[src/rtl/sd_loader_pkg.sv]
// Shared constants and FSM state type for the SD-card-to-SDRAM block loader.
package sd_loader_pkg;

    // SD card slave register word addresses; buffer words occupy 0..127
    localparam int SD_ADDR_CMD_ARG = 139;
    localparam int SD_ADDR_CMD     = 140;
    localparam int SD_ADDR_ASR     = 141;
    localparam int BUF_LAST_WORD   = 127;

    localparam logic [31:0] CMD_READ_BLOCK = 32'h11;

    // ASR status bits
    localparam int ASR_CARD_PRESENT = 1;
    localparam int ASR_IN_PROGRESS  = 2;
    localparam int ASR_CMD_TIMEOUT  = 3;
    localparam int ASR_CRC_FAIL     = 4;

    localparam logic [1:0] ERR_NONE         = 2'd0;
    localparam logic [1:0] ERR_NO_CARD      = 2'd1;
    localparam logic [1:0] ERR_SD_CMD       = 2'd2;
    localparam logic [1:0] ERR_POLL_TIMEOUT = 2'd3;

    typedef enum logic [3:0] {
        S_IDLE,
        S_CHK_CARD,
        S_WR_ARG,
        S_WR_CMD,
        S_POLL,
        S_RD_BUF,
        S_WR_LO,
        S_WR_HI,
        S_NEXT_BLK,
        S_DONE,
        S_ERR
    } state_t;

    // SD byte address of a 512-byte block, truncated to 32 bits
    function automatic logic [31:0] block_byte_addr(input logic [31:0] blk);
        return blk << 9;
    endfunction

endpackage

[src/rtl/sd_block_loader_if.sv]
// Avalon-MM bus bundle: SD card slave port plus SDRAM controller s1 port.
interface sd_block_loader_if #(
    parameter int SD_AW    = 8,
    parameter int SDRAM_AW = 25
);
    logic                sd_chipselect;
    logic                sd_read;
    logic                sd_write;
    logic [SD_AW-1:0]    sd_address;
    logic [3:0]          sd_byteenable;
    logic [31:0]         sd_writedata;
    logic [31:0]         sd_readdata;
    logic                sd_waitrequest;

    logic                ram_chipselect;
    logic                ram_read_n;
    logic                ram_write_n;
    logic [1:0]          ram_byteenable_n;
    logic [SDRAM_AW-1:0] ram_address;
    logic [15:0]         ram_writedata;
    logic                ram_waitrequest;

    modport master (
        output sd_chipselect, sd_read, sd_write, sd_address, sd_byteenable, sd_writedata,
        input  sd_readdata, sd_waitrequest,
        output ram_chipselect, ram_read_n, ram_write_n, ram_byteenable_n, ram_address,
               ram_writedata,
        input  ram_waitrequest
    );

    modport slave (
        input  sd_chipselect, sd_read, sd_write, sd_address, sd_byteenable, sd_writedata,
        output sd_readdata, sd_waitrequest,
        input  ram_chipselect, ram_read_n, ram_write_n, ram_byteenable_n, ram_address,
               ram_writedata,
        output ram_waitrequest
    );

endinterface

[src/rtl/avmm_single_xfer.sv]
// One outstanding Avalon-MM transfer: latches a request, holds the command until
// waitrequest drops, then pulses ack with the read data captured on that edge.
module avmm_single_xfer #(
    parameter int AW = 8,
    parameter int DW = 32
) (
    input  logic          clk,
    input  logic          rst,
    input  logic          req,
    input  logic          we,
    input  logic [AW-1:0] addr,
    input  logic [DW-1:0] wdata,
    output logic          ack,
    output logic [DW-1:0] rdata,
    output logic          av_chipselect,
    output logic          av_read,
    output logic          av_write,
    output logic [AW-1:0] av_address,
    output logic [DW-1:0] av_writedata,
    input  logic [DW-1:0] av_readdata,
    input  logic          av_waitrequest
);

    // NOTE: sequential state uses non-blocking assignments so every flop samples pre-edge values.
    always_ff @(posedge clk) begin
        if (rst) begin
            av_chipselect <= 1'b0;
            av_read       <= 1'b0;
            av_write      <= 1'b0;
            ack           <= 1'b0;
        end else begin
            ack <= 1'b0;
            if (av_chipselect) begin
                if (!av_waitrequest) begin
                    av_chipselect <= 1'b0;
                    av_read       <= 1'b0;
                    av_write      <= 1'b0;
                    ack           <= 1'b1;
                end
            end else if (req) begin
                av_chipselect <= 1'b1;
                av_read       <= !we;
                av_write      <= we;
            end
        end
    end

    // NOTE: address/data registers carry no reset; they are only observed while a strobe is up.
    always_ff @(posedge clk) begin
        if (!av_chipselect && req) begin
            av_address   <= addr;
            av_writedata <= wdata;
        end
        if (av_chipselect && !av_waitrequest) begin
            rdata <= av_readdata;
        end
    end

endmodule

[src/rtl/sd_block_loader.sv]
// Copies num_blocks consecutive 512-byte SD blocks into SDRAM as 16-bit halfwords,
// starting at sdram_base; one start pulse runs the whole transfer.
module sd_block_loader
    import sd_loader_pkg::*;
#(
    parameter int          SD_AW        = 8,
    parameter int          SDRAM_AW     = 25,
    parameter logic [23:0] POLL_TIMEOUT = 24'hFFFFFF
) (
    input  logic                clk_clk,
    input  logic                reset_reset,
    input  logic                start,
    input  logic [31:0]         start_block,
    input  logic [15:0]         num_blocks,
    input  logic [SDRAM_AW-1:0] sdram_base,
    output logic                busy,
    output logic                done,
    output logic                error,
    output logic [1:0]          err_code,
    sd_block_loader_if.master   bus
);

    state_t              state;
    logic                issued;
    logic                sd_req;
    logic                sd_we;
    logic [SD_AW-1:0]    sd_addr;
    logic [31:0]         sd_wdata;
    logic                sd_ack;
    logic [31:0]         sd_rdata;
    logic                ram_req;
    logic [15:0]         ram_wdata;
    logic                ram_ack;
    logic [15:0]         ram_rdata_unused;
    logic                ram_rd;
    logic                ram_wr;
    logic [SDRAM_AW-1:0] ram_ptr;
    logic [31:0]         blk;
    logic [15:0]         remaining;
    logic [6:0]          word;
    logic [31:0]         buf_word;
    logic [23:0]         poll_cnt;

    avmm_single_xfer #(.AW(SD_AW), .DW(32)) u_sd_xfer (
        .clk            (clk_clk),
        .rst            (reset_reset),
        .req            (sd_req),
        .we             (sd_we),
        .addr           (sd_addr),
        .wdata          (sd_wdata),
        .ack            (sd_ack),
        .rdata          (sd_rdata),
        .av_chipselect  (bus.sd_chipselect),
        .av_read        (bus.sd_read),
        .av_write       (bus.sd_write),
        .av_address     (bus.sd_address),
        .av_writedata   (bus.sd_writedata),
        .av_readdata    (bus.sd_readdata),
        .av_waitrequest (bus.sd_waitrequest)
    );

    avmm_single_xfer #(.AW(SDRAM_AW), .DW(16)) u_ram_xfer (
        .clk            (clk_clk),
        .rst            (reset_reset),
        .req            (ram_req),
        .we             (1'b1),
        .addr           (ram_ptr),
        .wdata          (ram_wdata),
        .ack            (ram_ack),
        .rdata          (ram_rdata_unused),
        .av_chipselect  (bus.ram_chipselect),
        .av_read        (ram_rd),
        .av_write       (ram_wr),
        .av_address     (bus.ram_address),
        .av_writedata   (bus.ram_writedata),
        .av_readdata    (16'h0000),
        .av_waitrequest (bus.ram_waitrequest)
    );

    assign bus.sd_byteenable    = 4'hF;
    assign bus.ram_byteenable_n = 2'b00;
    assign bus.ram_read_n       = ~ram_rd;
    assign bus.ram_write_n      = ~ram_wr;

    // Each bus state issues one request on entry (issued=0) and advances on its ack.
    always_ff @(posedge clk_clk) begin
        if (reset_reset) begin
            state     <= S_IDLE;
            issued    <= 1'b0;
            sd_req    <= 1'b0;
            sd_we     <= 1'b0;
            sd_addr   <= '0;
            sd_wdata  <= '0;
            ram_req   <= 1'b0;
            ram_wdata <= '0;
            ram_ptr   <= '0;
            blk       <= '0;
            remaining <= '0;
            word      <= '0;
            buf_word  <= '0;
            poll_cnt  <= '0;
            busy      <= 1'b0;
            done      <= 1'b0;
            error     <= 1'b0;
            err_code  <= ERR_NONE;
        end else begin
            sd_req  <= 1'b0;
            ram_req <= 1'b0;
            done    <= 1'b0;
            unique case (state)
                S_IDLE: begin
                    if (start) begin
                        blk       <= start_block;
                        remaining <= num_blocks;
                        ram_ptr   <= sdram_base;
                        error     <= 1'b0;
                        err_code  <= ERR_NONE;
                        busy      <= 1'b1;
                        issued    <= 1'b0;
                        state     <= (num_blocks == 16'd0) ? S_DONE : S_CHK_CARD;
                    end
                end
                S_CHK_CARD: begin
                    if (!issued) begin
                        issued  <= 1'b1;
                        sd_req  <= 1'b1;
                        sd_we   <= 1'b0;
                        sd_addr <= SD_AW'(SD_ADDR_ASR);
                    end else if (sd_ack) begin
                        issued <= 1'b0;
                        if (!sd_rdata[ASR_CARD_PRESENT]) begin
                            err_code <= ERR_NO_CARD;
                            state    <= S_ERR;
                        end else begin
                            state <= S_WR_ARG;
                        end
                    end
                end
                S_WR_ARG: begin
                    if (!issued) begin
                        issued   <= 1'b1;
                        sd_req   <= 1'b1;
                        sd_we    <= 1'b1;
                        sd_addr  <= SD_AW'(SD_ADDR_CMD_ARG);
                        sd_wdata <= block_byte_addr(blk);
                    end else if (sd_ack) begin
                        issued <= 1'b0;
                        state  <= S_WR_CMD;
                    end
                end
                S_WR_CMD: begin
                    if (!issued) begin
                        issued   <= 1'b1;
                        sd_req   <= 1'b1;
                        sd_we    <= 1'b1;
                        sd_addr  <= SD_AW'(SD_ADDR_CMD);
                        sd_wdata <= CMD_READ_BLOCK;
                    end else if (sd_ack) begin
                        issued   <= 1'b0;
                        poll_cnt <= '0;
                        state    <= S_POLL;
                    end
                end
                S_POLL: begin
                    poll_cnt <= poll_cnt + 24'd1;
                    if (!issued) begin
                        issued  <= 1'b1;
                        sd_req  <= 1'b1;
                        sd_we   <= 1'b0;
                        sd_addr <= SD_AW'(SD_ADDR_ASR);
                    end else if (sd_ack) begin
                        issued <= 1'b0;
                        if (!sd_rdata[ASR_IN_PROGRESS]) begin
                            if (sd_rdata[ASR_CMD_TIMEOUT] || sd_rdata[ASR_CRC_FAIL]) begin
                                err_code <= ERR_SD_CMD;
                                state    <= S_ERR;
                            end else begin
                                word  <= '0;
                                state <= S_RD_BUF;
                            end
                        end else if (poll_cnt >= POLL_TIMEOUT) begin
                            // Timeout is judged only at an ack so no transfer is left in flight
                            err_code <= ERR_POLL_TIMEOUT;
                            state    <= S_ERR;
                        end
                    end
                end
                S_RD_BUF: begin
                    if (!issued) begin
                        issued  <= 1'b1;
                        sd_req  <= 1'b1;
                        sd_we   <= 1'b0;
                        sd_addr <= SD_AW'(word);
                    end else if (sd_ack) begin
                        issued   <= 1'b0;
                        buf_word <= sd_rdata;
                        state    <= S_WR_LO;
                    end
                end
                S_WR_LO: begin
                    if (!issued) begin
                        issued    <= 1'b1;
                        ram_req   <= 1'b1;
                        ram_wdata <= buf_word[15:0];
                    end else if (ram_ack) begin
                        issued  <= 1'b0;
                        ram_ptr <= ram_ptr + SDRAM_AW'(1);
                        state   <= S_WR_HI;
                    end
                end
                S_WR_HI: begin
                    if (!issued) begin
                        issued    <= 1'b1;
                        ram_req   <= 1'b1;
                        ram_wdata <= buf_word[31:16];
                    end else if (ram_ack) begin
                        issued  <= 1'b0;
                        ram_ptr <= ram_ptr + SDRAM_AW'(1);
                        if (word == 7'(BUF_LAST_WORD)) begin
                            state <= S_NEXT_BLK;
                        end else begin
                            word  <= word + 7'd1;
                            state <= S_RD_BUF;
                        end
                    end
                end
                S_NEXT_BLK: begin
                    blk       <= blk + 32'd1;
                    remaining <= remaining - 16'd1;
                    issued    <= 1'b0;
                    state     <= (remaining == 16'd1) ? S_DONE : S_WR_ARG;
                end
                S_DONE: begin
                    done  <= 1'b1;
                    busy  <= 1'b0;
                    state <= S_IDLE;
                end
                S_ERR: begin
                    error <= 1'b1;
                    busy  <= 1'b0;
                    state <= S_IDLE;
                end
                default: state <= S_IDLE;
            endcase
        end
    end

endmodule

[src/flat_wrapper.sv]
// flat-port wrapper written by rule: the top's interface ports become plain ports
module sd_block_loader_flat import sd_loader_pkg::*;
#(
    parameter int          SD_AW        = 8,
    parameter int          SDRAM_AW     = 25,
    parameter logic [23:0] POLL_TIMEOUT = 24'hFFFFFF
)
  (clk_clk, reset_reset, start, start_block, num_blocks, sdram_base, busy, done, error, err_code, bus_sd_chipselect, bus_sd_read, bus_sd_write, bus_sd_address, bus_sd_byteenable, bus_sd_writedata, bus_sd_readdata, bus_sd_waitrequest, bus_ram_chipselect, bus_ram_read_n, bus_ram_write_n, bus_ram_byteenable_n, bus_ram_address, bus_ram_writedata, bus_ram_waitrequest);
  sd_block_loader_if #(.SD_AW(SD_AW), .SDRAM_AW(SDRAM_AW)) bus_i ();
  input  logic clk_clk;
  input  logic reset_reset;
  input  logic start;
  input  logic [31:0] start_block;
  input  logic [15:0] num_blocks;
  input  logic [SDRAM_AW-1:0] sdram_base;
  output logic busy;
  output logic done;
  output logic error;
  output logic [1:0] err_code;
  output wire logic [$bits(bus_i.sd_chipselect)-1:0] bus_sd_chipselect;
  output wire logic [$bits(bus_i.sd_read)-1:0] bus_sd_read;
  output wire logic [$bits(bus_i.sd_write)-1:0] bus_sd_write;
  output wire logic [$bits(bus_i.sd_address)-1:0] bus_sd_address;
  output wire logic [$bits(bus_i.sd_byteenable)-1:0] bus_sd_byteenable;
  output wire logic [$bits(bus_i.sd_writedata)-1:0] bus_sd_writedata;
  input wire logic [$bits(bus_i.sd_readdata)-1:0] bus_sd_readdata;
  input wire logic [$bits(bus_i.sd_waitrequest)-1:0] bus_sd_waitrequest;
  output wire logic [$bits(bus_i.ram_chipselect)-1:0] bus_ram_chipselect;
  output wire logic [$bits(bus_i.ram_read_n)-1:0] bus_ram_read_n;
  output wire logic [$bits(bus_i.ram_write_n)-1:0] bus_ram_write_n;
  output wire logic [$bits(bus_i.ram_byteenable_n)-1:0] bus_ram_byteenable_n;
  output wire logic [$bits(bus_i.ram_address)-1:0] bus_ram_address;
  output wire logic [$bits(bus_i.ram_writedata)-1:0] bus_ram_writedata;
  input wire logic [$bits(bus_i.ram_waitrequest)-1:0] bus_ram_waitrequest;
  assign bus_sd_chipselect = bus_i.sd_chipselect;
  assign bus_sd_read = bus_i.sd_read;
  assign bus_sd_write = bus_i.sd_write;
  assign bus_sd_address = bus_i.sd_address;
  assign bus_sd_byteenable = bus_i.sd_byteenable;
  assign bus_sd_writedata = bus_i.sd_writedata;
  assign bus_i.sd_readdata = bus_sd_readdata;
  assign bus_i.sd_waitrequest = bus_sd_waitrequest;
  assign bus_ram_chipselect = bus_i.ram_chipselect;
  assign bus_ram_read_n = bus_i.ram_read_n;
  assign bus_ram_write_n = bus_i.ram_write_n;
  assign bus_ram_byteenable_n = bus_i.ram_byteenable_n;
  assign bus_ram_address = bus_i.ram_address;
  assign bus_ram_writedata = bus_i.ram_writedata;
  assign bus_i.ram_waitrequest = bus_ram_waitrequest;
  sd_block_loader #(.SD_AW(SD_AW), .SDRAM_AW(SDRAM_AW), .POLL_TIMEOUT(POLL_TIMEOUT)) u_core (.clk_clk(clk_clk), .reset_reset(reset_reset), .start(start), .start_block(start_block), .num_blocks(num_blocks), .sdram_base(sdram_base), .busy(busy), .done(done), .error(error), .err_code(err_code), .bus(bus_i));
endmodule
[config.mk]
export PLATFORM = ihp-sg13g2
export DESIGN_NAME = sd_block_loader_flat
export DESIGN_NICKNAME = d
export VERILOG_FILES = /design/src/rtl/sd_loader_pkg.sv /design/src/rtl/sd_block_loader_if.sv /design/src/rtl/avmm_single_xfer.sv /design/src/rtl/sd_block_loader.sv /design/src/flat_wrapper.sv
export SDC_FILE = /design/constraint.sdc
export NUM_CORES = 1
export LEC_CHECK = 0
export ABC_CLOCK_PERIOD_IN_PS = 4000
export BUFFER_PORTS_ARGS = -buffer_cell sg13g2_buf_1
export CORE_MARGIN = 20
export CORE_UTILIZATION = 60
export CTS_CLUSTER_DIAMETER = 100
export DETAILED_ROUTE_END_ITERATION = 6
export HOLD_SLACK_MARGIN = 0.03
export PLACE_DENSITY = 0.85
export SLEW_MARGIN = 20
export SYNTH_ARGS = -nofsm -noshare
export SYNTH_HDL_FRONTEND = slang
export SYNTH_SLANG_ARGS = --single-unit
[constraint.sdc]
create_clock -name clk_clk -period 4 [get_ports clk_clk]
set_input_delay 0.4 -clock clk_clk [delete_from_list [all_inputs] [get_ports clk_clk]]
set_output_delay 0.4 -clock clk_clk [all_outputs]
set_load 0.01 [all_outputs]
==> metrics.md, run 1 <==
| Metric | Value |
|---|---|
| Max stage delay on crit path | `0.55 ns` |
| Post-synthesis cell area | `27200 sq um` |
| Max VDD drop | `0.00377 V` |
| CP top delay family | `simple AND/OR/NAND/NOR gates` |
| Inserted Diodes | `0` |
| Post-CTS Setup Repair Bufs | `0` |
| Reg2reg setup slack | `1.52 ns` |
| Synth Warn # | `1` |
| Largest net degree at the start of global routing | `9` |
| Clock Latency Late Sink | `0.31 ns` |
| Number of DRC markers in iteration 0 | `726` |
| Startpoint class of the critical path | `flop` |
| Initial Utilization | `61.6%` |
| Worst r2r src | `u_core.state[0]` |
| Hold_ws | `0.270 ns` |
| DP Area | `30300 sq um` |
| CTS tree | `built` |
| Hold Path Class | `primary input to flop` |
| Hold_buf cts | `0` |
| Antenna Violating Nets Remaining | `0` |
| Count of final setup violators | `0` |
| Wire per inst | `25.7 um` |
| Area grow syn2layout | `19.0%` |
| # port buffers | `184` |
| Final min period | `2.48 ns` |
| Setup WS pre-CTS | `1.60 ns` |
| Clock transition at path regs | `0.03 ns` |
| Sequential fraction of the synthesis area | `54.1%` |
| Final #Nets | `2174` |
| Max-fanout violation count | `0` |
| Dominant synthesized flop cell | `dfrbpq_1` |
| RSZ-0062 raised after global routing | `false` |
| Fin crit share | `62.0%` |
| Initial antenna violation count | `0` |
| H-tree depth | `3` |
| Pwr/cell area | `293 nW/um^2` |
| Die width | `253 um` |
| CP Capture Type | `flop` |
| Hold Crit Depth | `3` |
| Tapcell Cnt | `0` |
| Worst path cell trace | `nor4_2 -> nand2_1 -> buf_1 -> nand2_2 -> buf_1 -> buf_1 -> buf_1 -> o21ai_1 -> a22oi_1 -> nor2_1` |
| Cell count of the worst reg-to-reg path | `10` |
| GRT Total Usage | `10.8%` |
| Core area | `44100 sq um` |
| Hold path startpoint | `bus_sd_readdata[1]` |
| Num CTS Buffers | `47` |
| First-pass GRT wire length | `83300 um` |
| FMAX | `403 MHz` |
| DP HPWL | `41000 um` |
| Fin area | `32300 sq um` |
| Slew margin rel. | `74.8%` |
| Total power | `9.46 mW` |
| Final Max Slew Viols | `0` |
| Post-synthesis cell count | `1553` |
| TritonRoute pass-1 iters | `4` |
| Slew of the pin with the lowest slew margin | `0.631 ns` |
| Worst path slowest cell | `nor4_2` |
| Max cap viols | `0` |
| CP arrival | `2.66 ns` |
| GPL Wtd Cong | `0.566` |
| Share of cells above drive strength 1 | `3.34%` |
| I/O Pins | `208` |
| Routed vias/inst | `5.95` |
| Required time worst endpoint | `4.18 ns` |
| WP buf/inv | `4` |
| Clock Tree Buf Depth | `3` |
| Outcome | `finished clean` |
| Final setup margin | `1.52 ns` |
| Fin Setup TNS | `0 ns` |
| Die Y | `253 um` |
| Die Area | `63900 sq um` |
| CTS resizes | `0` |
| Root buf cell | `buf_8` |
| Clock skew | `0.0135 ns` |
| Final hold violations | `0` |
| Grt total ovfl | `0` |
| Residual DRC | `0` |
| Via count | `12.3k` |
| Leakage | `920 nW` |
| Vias in the first global route | `12.4k` |
| #FFs+latches synth | `300` |
| Avg Cell Area, Syn | `17.5 sq um` |
| # rows | `55` |
| Hold endpoint | `u_core.u_sd_xfer.rdata[1]` |
| Final wirelength | `53100 um` |
| Clk sinks | `300` |
| Library cells used by synthesis | `37` |
| R2r endpoint | `u_core.ram_ptr[7]` |
| Crit Path Max Fanout | `8` |
| Crit Path Class | `flop to flop` |
| Cell mode on critical path | `buf_1` |
==> cells in the final DEF (no fill, tap or decap) <==
| cell | n |
|---|---|
| buf_1 | 310 |
| tiehi | 305 |
| dfrbpq_1 | 300 |
| nand2_1 | 160 |
| a21oi_1 | 149 |
| nor2_1 | 128 |
| mux2_1 | 124 |
| o21ai_1 | 105 |
| nand3_1 | 65 |
| nor3_1 | 51 |
| inv_1 | 41 |
| buf_16 | 40 |
| a22oi_1 | 38 |
| nand4_1 | 32 |
| and2_1 | 29 |
| a221oi_1 | 26 |
| nand2b_1 | 21 |
| a21o_1 | 19 |
| nor2b_1 | 14 |
| nor4_1 | 14 |
| and4_1 | 12 |
| or2_1 | 10 |
| nand3b_1 | 10 |
| buf_8 | 10 |
| tielo | 9 |
| and3_1 | 8 |
| xor2_1 | 5 |
| nor3_2 | 5 |
| nor4_2 | 5 |
| or4_1 | 4 |
| or3_1 | 4 |
| xnor2_1 | 4 |
| nand2_2 | 4 |
| nor2_2 | 3 |
| mux2_2 | 1 |
| a21oi_2 | 1 |
==> sequential cells by signal (all words and copies together) (netlist names), 2 cells and up <==
| signal | flops |
|---|---|
| u_core.blk | 23 |
| u_core.buf_word | 32 |
| u_core.err_code | 2 |
| u_core.poll_cnt | 24 |
| u_core.ram_ptr | 25 |
| u_core.ram_wdata | 16 |
| u_core.remaining | 16 |
| u_core.sd_addr | 8 |
| u_core.sd_wdata | 24 |
| u_core.state | 4 |
| u_core.u_ram_xfer.av_address | 25 |
| u_core.u_ram_xfer.av_writedata | 16 |
| u_core.u_sd_xfer.av_address | 8 |
| u_core.u_sd_xfer.av_writedata | 24 |
| u_core.u_sd_xfer.rdata | 32 |
| u_core.word | 7 |
==> final cells by class <==
cell class	count	area, sq um
Clock buffer	50	2050
Clock inverter	1	5.44
Fill cell	1914	11800
Inverter	40	218
Multi-Input combinational cell	1051	10800
Sequential cell	300	14700
Tie cell	314	2280
Timing Repair Buffer	310	2250
==> metal layers <==
layer	global-route usage (%)	wire, um	part of all wire, %	vias to the layer above
Metal5	0	0	0	-
Metal4	0.500	2240	4.2	0
Metal3	16.4	22800	43	389
Metal2	27.4	28100	53	5536
Metal1	-	-	-	6376
==> cell families after synthesis <==
group / Yosys count / share of synthesized area (%)
AOI/OAI and AO/OA: 338 / 12.3
xor gates and xnor gates: 9 / 0.481
buffers and inverters: 200 / 5.94
other: 2 / 0.0534
and+or+nand+nor: 579 / 18.7
DFF: 300 / 54.1
muxes: 125 / 8.35
==> worst max path at each step <==
stage	startpoint	endpoint	cells past startpoint
after floorplan	u_core.ram_ptr[0]	u_core.ram_ptr[19]	9
after global placement	u_core.state[0]	u_core.ram_ptr[4]	10
after detailed placement	u_core.state[0]	u_core.ram_ptr[7]	10
after CTS	u_core.state[0]	u_core.ram_ptr[7]	10
after global routing	u_core.state[0]	u_core.ram_ptr[4]	10
final	u_core.state[0]	u_core.ram_ptr[7]	10
==> through the flow <==
step	instances	util [%]
final	2066	73.3
after global routing	2066	73.3
after CTS	2066	73.3
after detailed placement	2015	68.7
after global placement	2015	68.7
after floorplan	1865	-
==> synthesized netlist by cell type (all sizes together) (5+ instances only) <==
cell,instances,area (sq um)
a21oi,150,1370
nand2b,21,191
nor3,56,544
nand3b,10,127
nor2,131,962
dfrbpq,300,14700
xor2,5,72.6
mux2,125,2270
and4,12,174
nand4,32,348
a21o,19,241
inv,40,218
a221oi,26,377
nor4,19,261
nand2,164,1200
and2,29,263
a22oi,38,412
nand3,65,590
or2,10,90.7
and3,8,102
buf,160,1400
nor2b,14,127
o21ai,105,953
==> worst reg2reg max path, stage by stage, from the launching register on <==
cell      delay [ns]
dfrbpq_1        0.21
nor4_2          0.55
nand2_1         0.45
buf_1           0.26
nand2_2         0.10
buf_1           0.17
buf_1           0.20
buf_1           0.19
o21ai_1         0.07
a22oi_1         0.09
nor2_1          0.05
==> where the power goes <==
group	internal, mW	switching, mW
sequential	4.92	0.312
combinational	0.698	1.04
clock	1.63	0.864
total	7.25	2.21
No activity file was read; power rests on OpenSTA's default activity.
==> run 2: changes to the inputs <==
--- a/config.mk
+++ b/config.mk
@@ -5,14 +5,14 @@
 export SDC_FILE = /design/constraint.sdc
 export NUM_CORES = 1
 export LEC_CHECK = 0
-export ABC_CLOCK_PERIOD_IN_PS = 4000
+export ABC_CLOCK_PERIOD_IN_PS = 2000
 export BUFFER_PORTS_ARGS = -buffer_cell sg13g2_buf_1
 export CORE_MARGIN = 20
-export CORE_UTILIZATION = 60
+export CORE_UTILIZATION = 52
 export CTS_CLUSTER_DIAMETER = 100
 export DETAILED_ROUTE_END_ITERATION = 6
 export HOLD_SLACK_MARGIN = 0.03
-export PLACE_DENSITY = 0.85
+export PLACE_DENSITY = 0.78
 export SLEW_MARGIN = 20
 export SYNTH_ARGS = -nofsm -noshare
 export SYNTH_HDL_FRONTEND = slang
==> constraint.sdc (replaced) <==
create_clock -name clk_clk -period 2 [get_ports clk_clk]
set_input_delay 0.2 -clock clk_clk [delete_from_list [all_inputs] [get_ports clk_clk]]
set_output_delay 0.2 -clock clk_clk [all_outputs]
set_load 0.01 [all_outputs]
==> metrics.md, run 2 (synthesis gave the netlist of run 1 again) <==
| Metric | Value |
|---|---|
| Filler Cells Inserted | `2507 (+31%)` |
| Max stage delay on crit path | `0.40 ns (-0.15 ns)` |
| Fin Setup TNS | `0 ns (unchanged)` |
| Grt total ovfl | `0 (unchanged)` |
| Routed vias/inst | `5.85 (-1.8%)` |
| Crit Path Class | `flop to flop` |
| Final hold violations | `0 (unchanged)` |
| Via count | `12.3k (-0.33%)` |
| # port buffers | `184 (unchanged)` |
| Hold Crit Depth | `2 (-1)` |
| Vias in the first global route | `12.5k (+0.99%)` |
| Total power | `18.9 mW (+100%)` |
| Switching power | `4.41 mW (+99%)` |
| CP arrival | `2.01 ns (-0.65 ns)` |
| Max-fanout violation count | `0 (unchanged)` |
| Worst r2r src | `u_core.state[1]` |
| Slew of the pin with the lowest slew margin | `0.412 ns (-0.219 ns)` |
| Clock transition at path regs | `0.03 ns (about the same)` |
| R2r endpoint | `u_core.word[3]` |
| Final #Nets | `2206 (+1.5%)` |
| Final min period | `1.83 ns (-0.652 ns)` |
| Most frequent cells in the layout | `buf_1, tiehi, dfrbpq_1, nand2_1, a21oi_1` |
| Inserted Diodes | `0 (unchanged)` |
| Comb pwr share | `18.5% (+0.2 points)` |
| Setup WS pre-CTS | `0.241 ns (-1.36 ns)` |
| Commonest non-fill, non-tap cell in the layout | `buf_1` |
| Worst path cell trace | `buf_1 -> nor2b_1 -> nand4_1 -> a221oi_1 -> nand2_2 -> or4_1 -> a21oi_1` |
| Post-CTS Setup Repair Bufs | `0 (unchanged)` |
| Max VDD drop | `0.00888 V (+140%)` |
| H-tree depth | `3 (unchanged)` |
| Final setup margin | `0.172 ns (-1.35 ns)` |
| Leakage | `1310 nW (+43%)` |
| Tapcell Cnt | `0 (unchanged)` |
| CTS tree | `built` |
| # rows | `59 (+7.3%)` |
| Initial Utilization | `53.4% (-8.2 points)` |
| GPL Wtd Cong | `0.529 (-6.6%)` |
| Hold_ws | `0.0855 ns (-0.184 ns)` |
| Crit Path Max Fanout | `8 (unchanged)` |
| Share of cells above drive strength 1 | `3.91% (+0.57 points)` |
| Antenna Violating Nets Remaining | `0 (unchanged)` |
| CP Capture Type | `flop` |
| Die width | `269 um (+6.2%)` |
| Die Y | `269 um (+6.2%)` |
| Fin crit share | `91.4% (+29 points)` |
| Hold_buf cts | `0 (unchanged)` |
| I/O Pins | `208 (unchanged)` |
| GRT Total Usage | `9.56% (-1.2 points)` |
| Reg2reg setup slack | `0.17 ns (-1.35 ns)` |
| Final Max Slew Viols | `0 (unchanged)` |
| Hold path startpoint | `bus_sd_readdata[26]` |
| Num CTS Buffers | `47 (unchanged)` |
| Die Area | `72100 sq um (+13%)` |
| Clock skew | `0.0138 ns (+0.000234 ns)` |
| Initial antenna violation count | `0 (unchanged)` |
| First-pass GRT wire length | `83900 um (+0.67%)` |
| Max cap viols | `0 (unchanged)` |
| Power share of the clock group | `26.2% (-0.2 points)` |
| TritonRoute pass-1 iters | `5 (+1)` |
| Outcome | `finished clean` |
| Clock Tree Buf Depth | `3 (unchanged)` |
| Core area | `50800 sq um (+15%)` |
| Clk sinks | `300 (unchanged)` |
| Worst path slowest cell | `a221oi_1` |
| Largest regs | `u_core.buf_word (32), u_core.u_sd_xfer.rdata (32)` |
| Pwr/cell area | `580 nW/um^2 (+98%)` |
| DP HPWL | `42300 um (+3.2%)` |
| Wire per inst | `25.6 um (-0.57%)` |
| Largest net degree at the start of global routing | `9 (unchanged)` |
| Pint | `14.5 mW (+100%)` |
| Slew margin rel. | `83.6% (+8.7 points)` |
| Area grow syn2layout | `20.0%` |
| Clock Latency Late Sink | `0.31 ns (about the same)` |
| Sequential Power Share | `55.3% (about the same)` |
| Number of DRC markers in iteration 0 | `600 (-17%)` |
| FMAX | `547 MHz (+36%)` |
| Hold endpoint | `u_core.u_sd_xfer.rdata[26]` |
| RSZ-0062 raised after global routing | `false` |
| CTS resizes | `0 (unchanged)` |
| Required time worst endpoint | `2.18 ns (-2.00 ns)` |
| Startpoint class of the critical path | `flop` |
| Hold Path Class | `primary input to flop` |
| Sw Share | `23.3% (-0.084 points)` |
| Root buf cell | `buf_8` |
| Count of final setup violators | `0 (unchanged)` |
| Residual DRC | `0 (unchanged)` |
| Final wirelength | `53600 um (+0.92%)` |
| Cell count of the worst reg-to-reg path | `7 (-3)` |
## run 2: how the worst max path moves through the flow
stage	from	to	cells after the start
after floorplan	u_core.ram_ptr[0]	u_core.ram_ptr[19]	9
after global placement	u_core.state[3]	u_core.ram_ptr[1]	7
after detailed placement	u_core.state[3]	u_core.ram_ptr[8]	6
after CTS	u_core.state[1]	u_core.word[3]	7
after global routing	u_core.state[1]	u_core.word[3]	7
final	u_core.state[1]	u_core.word[3]	7
## run 2: area by class of cell
type                       count  area (sq um)  area share (%)
sequential                   300         14700            45.1
multi-input combinational   1051         10800            33.3
timing repair buffer         342          2530            7.77
tie                          314          2280            6.99
clock buffer                  49          2030            6.22
inverter                      40           218           0.668
clock inverter                 1          10.9          0.0334
## run 2: per-stage QoR
step / std cells / util, % / cell area (sq um)
floorplan: 1865 / - / 29400
finish: 2097 / 64.1 / 32600
global placement: 2047 / 60.1 / 30600
detailed placement: 2047 / 60.1 / 30600
global route: 2097 / 64.1 / 32600
CTS: 2097 / 64.1 / 32600
## run 2: power groups by stage
| stage | Sequential [mW] | Clock (mW) | Combinational, mW |
|---|---|---|---|
| 2_1_floorplan | 10.3 | 0 | 2.61 |
| 3_3_place_gp | 10.5 | 0 | 3.37 |
| 3_5_place_dp | 10.5 | 0 | 3.46 |
| 4_1_cts | 10.5 | 5.00 | 3.49 |
| 5_1_grt | 10.6 | 5.21 | 3.88 |
| 6_report | 10.5 | 4.96 | 3.50 |
## run 2: critical path, delay by kind of cell (launching register included)
family                 cells  cell delay [ns]
buffers and inverters      1             0.16
DFF                        1             0.20
AOI/OAI and AO/OA          2             0.48
and+or+nand+nor            4             0.87
## run 2: layer usage
metal	up-vias	global-route usage [%]	routed length [um]
Metal1	6423	-	-
Metal2	5516	24.2	28800
Metal3	318	15.0	23400
Metal4	4	0.0773	1410
Metal5	-	0	19
==> run 3: changes to the inputs <==
--- a/config.mk
+++ b/config.mk
@@ -5,12 +5,14 @@
 export SDC_FILE = /design/constraint.sdc
 export NUM_CORES = 1
 export LEC_CHECK = 0
+export ABC_AREA = 1
 export ABC_CLOCK_PERIOD_IN_PS = 2000
 export BUFFER_PORTS_ARGS = -buffer_cell sg13g2_buf_1
 export CORE_MARGIN = 20
 export CORE_UTILIZATION = 52
 export CTS_CLUSTER_DIAMETER = 100
 export DETAILED_ROUTE_END_ITERATION = 6
+export GPL_TIMING_DRIVEN = 0
 export HOLD_SLACK_MARGIN = 0.03
 export PLACE_DENSITY = 0.78
 export SLEW_MARGIN = 20
==> metrics.md, run 3 <==
| Metric | Value |
|---|---|
| Synth Warn # | `1 (unchanged)` |
| Crit path capture | `u_core.poll_cnt[21]` |
| Via count | `12.9k (+5.3%)` |
| Leakage | `1180 nW (-10%)` |
| Max stage delay on crit path | `0.18 ns (-0.22 ns)` |
| Core area | `48800 sq um (-4.0%)` |
| # rows | `58 (-1.7%)` |
| Inserted Diodes | `0 (unchanged)` |
| Num CTS Buffers | `47 (unchanged)` |
| Post-synthesis cell area | `25900 sq um (-4.8%)` |
| Clock skew | `0.0104 ns (-0.00341 ns)` |
| Total power | `20.2 mW (+6.5%)` |
| Initial Utilization | `53.0% (-0.45 points)` |
| Routed vias/inst | `5.76 (-1.5%)` |
| Avg Cell Area, Syn | `16.9 sq um (-3.2%)` |
| Most frequent cells in the layout | `buf_1, tiehi, dfrbpq_1, nand2_1, a21oi_1` |
| Slew margin rel. | `88.1% (+4.5 points)` |
| Reg2reg setup slack | `-0.14 ns (-0.31 ns)` |
| Final Max Slew Viols | `0 (unchanged)` |
| R2r endpoint | `u_core.poll_cnt[21]` |
| H-tree depth | `3 (unchanged)` |
| #FFs+latches synth | `300 (unchanged)` |
| Final hold violations | `0 (unchanged)` |
| Mux contribution to synthesized area | `4.77% (-3.6 points)` |
| Count of final setup violators | `13 (+13)` |
| Post-synth top area share | `56.8% (+2.7 points)` |
| Max cap viols | `0 (unchanged)` |
| Main combinational cell family by area after synthesis | `compound AO/OA/AOI/OAI gates` |
| GPL Wtd Cong | `0.522 (-1.2%)` |
| Wire per inst | `26.9 um (+5.3%)` |
| Crit path depth | `21 (+14)` |
| TritonRoute pass-1 iters | `5 (unchanged)` |
| CTS tree | `built` |
| Crit Path Max Fanout | `3 (-5)` |
| Synth area leaders | `dfrbpq_1, a21oi_1, o21ai_1` |
| Number of DRC markers in iteration 0 | `855 (+43%)` |
| Post-synthesis cell count | `1528 (-1.6%)` |
| Largest net degree at the start of global routing | `9 (unchanged)` |
| Cell count of the worst reg-to-reg path | `21 (+14)` |
| Share of cells above drive strength 1 | `7.50% (+3.6 points)` |
| Clk sinks | `300 (unchanged)` |
| Pwr/cell area | `611 nW/um^2 (+5.2%)` |
| CP arrival | `2.31 ns (+0.30 ns)` |
| Hold_buf cts | `0 (unchanged)` |
| Hold_ws | `0.0698 ns (-0.0158 ns)` |
| WP buf/inv | `4 (+3)` |
| Crit Path Class | `flop to flop` |
| Tapcell Cnt | `0 (unchanged)` |
| Clock Latency Late Sink | `0.31 ns (about the same)` |
| Dominant synthesized flop cell | `dfrbpq_1` |
| Root buf cell | `buf_8` |
| Post-synth top cells | `dfrbpq_1, nand2_1, inv_1` |
| Outcome | `complete, but fails checks` |
| Area grow syn2layout | `27.6%` |
| Startpoint class of the critical path | `flop` |
| Sequential fraction of the synthesis area | `56.8% (+2.7 points)` |
| Hold Path Class | `primary input to flop` |
| Vias in the first global route | `12.5k (+0.45%)` |
| Die Area | `69200 sq um (-4.1%)` |
| Post-synthesis simple-gate area fraction | `14.4% (-4.3 points)` |
| Clock transition at path regs | `0.03 ns (about the same)` |
| Required time worst endpoint | `2.17 ns (about the same)` |
| Failing checks | `setup timing` |
| Slew of the pin with the lowest slew margin | `0.298 ns (-0.113 ns)` |
| Compound-Gate Fraction of Synth Area | `16.2% (+3.8 points)` |
| Cell mode on critical path | `nor2_2` |
| Dominant cell type by area after synthesis | `dfrbpq_1` |
| FMAX | `467 MHz (-15%)` |
| Fin cells | `2240 (+6.8%)` |
| First-pass GRT wire length | `90100 um (+7.4%)` |
| Antenna Violating Nets Remaining | `0 (unchanged)` |
| Initial antenna violation count | `0 (unchanged)` |
| Library cells used by synthesis | `33 (-11%)` |
| Clock Tree Buf Depth | `3 (unchanged)` |
| Worst path slowest cell | `dfrbpq_2` |
| XOR/XNOR share of the synthesized area | `0.898% (+0.42 points)` |
| # port buffers | `183 (-0.54%)` |
| Count leader, synth | `dfrbpq_1` |
| Commonest non-fill, non-tap cell in the layout | `buf_1` |
| Final #Nets | `2349 (+6.5%)` |
| RSZ-0062 raised after global routing | `true` |
| Max-fanout violation count | `0 (unchanged)` |
| Max VDD drop | `0.0322 V (+260%)` |
| Worst r2r src | `u_core.poll_cnt[1]` |
| Final wirelength | `60300 um (+12%)` |
| I/O Pins | `208 (unchanged)` |
| Die Y | `263 um (-2.1%)` |
| Fin Setup TNS | `-1.03 ns (-1.03 ns)` |
| GRT Total Usage | `11.2% (+1.6 points)` |
| Largest regs | `u_core.buf_word (32), u_core.u_sd_xfer.rdata (32)` |
| DP HPWL | `46400 um (+9.7%)` |
| Fin crit share | `107% (+16 points)` |
| Die width | `263 um (-2.1%)` |
| Filler Cells Inserted | `2306 (-8.0%)` |
| Worst path cell trace | `nand3_1 -> nor2_2 -> buf_1 -> nand2_2 -> nor2_2 -> nand2_2 -> buf_2 -> nor2_2 -> nand4_1 -> buf_4 -> nor2_2 -> nand2_2 -> nor2_2 -> nand2_2 -> nor2_2 -> nand3_1 -> buf_1 -> nand2b_1 -> nand2_1 -> nand3_1 -> a21oi_1` |
| Residual DRC | `0 (unchanged)` |
| CP Capture Type | `flop` |
| Placed cells | `2106 (+2.9%)` |
| Final setup margin | `-0.140 ns (-0.312 ns)` |
| Final min period | `2.14 ns (+0.312 ns)` |
| Grt total ovfl | `0 (unchanged)` |
| CP top delay family | `simple AND/OR/NAND/NOR gates` |
| Crit path launch | `u_core.poll_cnt[1]` |
run 3: cell types whose count changed in the layout (fill, tap and decap cells not counted), sizes merged, moves of 15 or more:
cell,previous run,this run
o21ai,105,157
nand3,65,31
buf,391,507
nand2,164,193
mux2,125,68
and2,29,2
inv,41,166
nor2,131,116
nand4,32,14
a221oi,26,45
nor3,56,37
run 3: worst min-delay path by stage:
stage                                           start                                end  slack [ns]  cells past startpoint
finish                            bus_ram_waitrequest              u_core.u_ram_xfer.ack        0.07                      2
floorplan                         bus_ram_waitrequest              u_core.u_ram_xfer.ack        0.26                      1
detailed placement  u_core.u_ram_xfer.av_writedata[7]  u_core.u_ram_xfer.av_writedata[7]        0.28                      2
global placement                  u_core.buf_word[10]                u_core.buf_word[10]        0.28                      2
CTS                               bus_ram_waitrequest              u_core.u_ram_xfer.ack        0.05                      2
global route                      bus_ram_waitrequest              u_core.u_ram_xfer.ack        0.03                      2
run 3: worst reg2reg max path: stages, from the launching register on:
cell and delay (ns):
dfrbpq_2 0.18, nand3_1 0.13, nor2_2 0.10, buf_1 0.10
nand2_2 0.06, nor2_2 0.08, nand2_2 0.06, buf_2 0.08
nor2_2 0.08, nand4_1 0.11, buf_4 0.11, nor2_2 0.07
nand2_2 0.07, nor2_2 0.09, nand2_2 0.07, nor2_2 0.07
nand3_1 0.11, buf_1 0.11, nand2b_1 0.10, nand2_1 0.05
nand3_1 0.10, a21oi_1 0.09
run 3: cells by family (layout without fill, tap and decap cells):
logic type | count (synthesis) | count (layout)
AND/OR/NAND/NOR | 452 | 452
AO/OA/AOI/OAI | 417 | 417
flip-flops | 300 | 300
buffers and inverters | 273 | 673
multiplexers | 68 | 68
XOR/XNOR | 16 | 16
other | 2 | 314
run 3: timing repair:
item,CTS,global route
endpoints found under the setup margin,76,85
gates resized for setup,25,51
setup buffers,67,34
pin swaps,19,42
run 3: area by class of cell:
class	instances	area, sq um	area share [%]
Sequential cell	300	14700	44.6
Multi-Input combinational cell	953	9520	28.8
Timing Repair Buffer	351	2650	8.03
Tie cell	314	2280	6.91
Clock buffer	49	2030	6.14
Inverter	165	916	2.78
Buffer	107	882	2.67
Clock inverter	1	10.9	0.0330
run 3: through the flow:
stage	worst slack (ns)	area (sq um)	utilization [%]
floorplan	0.128	28100	-
global placement	-0.362	29500	60.3
detailed placement	-0.498	30100	61.6
CTS	0.00135	32700	66.9
global route	-0.295	33000	67.6
finish	-0.140	33000	67.6
run 3: report_power, final:
part,internal [mW],total [mW],switching (mW)
Clock,3.23,4.99,1.76
Combinational,1.75,4.37,2.62
Sequential,10.1,10.8,0.651
run 3: metal layers:
layer / GRT usage, % / share of wire, % / vias up / wire length, um
Metal5: 0 / 0 / - / 0
Metal2: 29.3 / 53 / 5888 / 32000
Metal4: 0.308 / 5.5 / 0 / 3310
Metal3: 16.4 / 41 / 505 / 25000
Metal1: - / - / 6514 / -
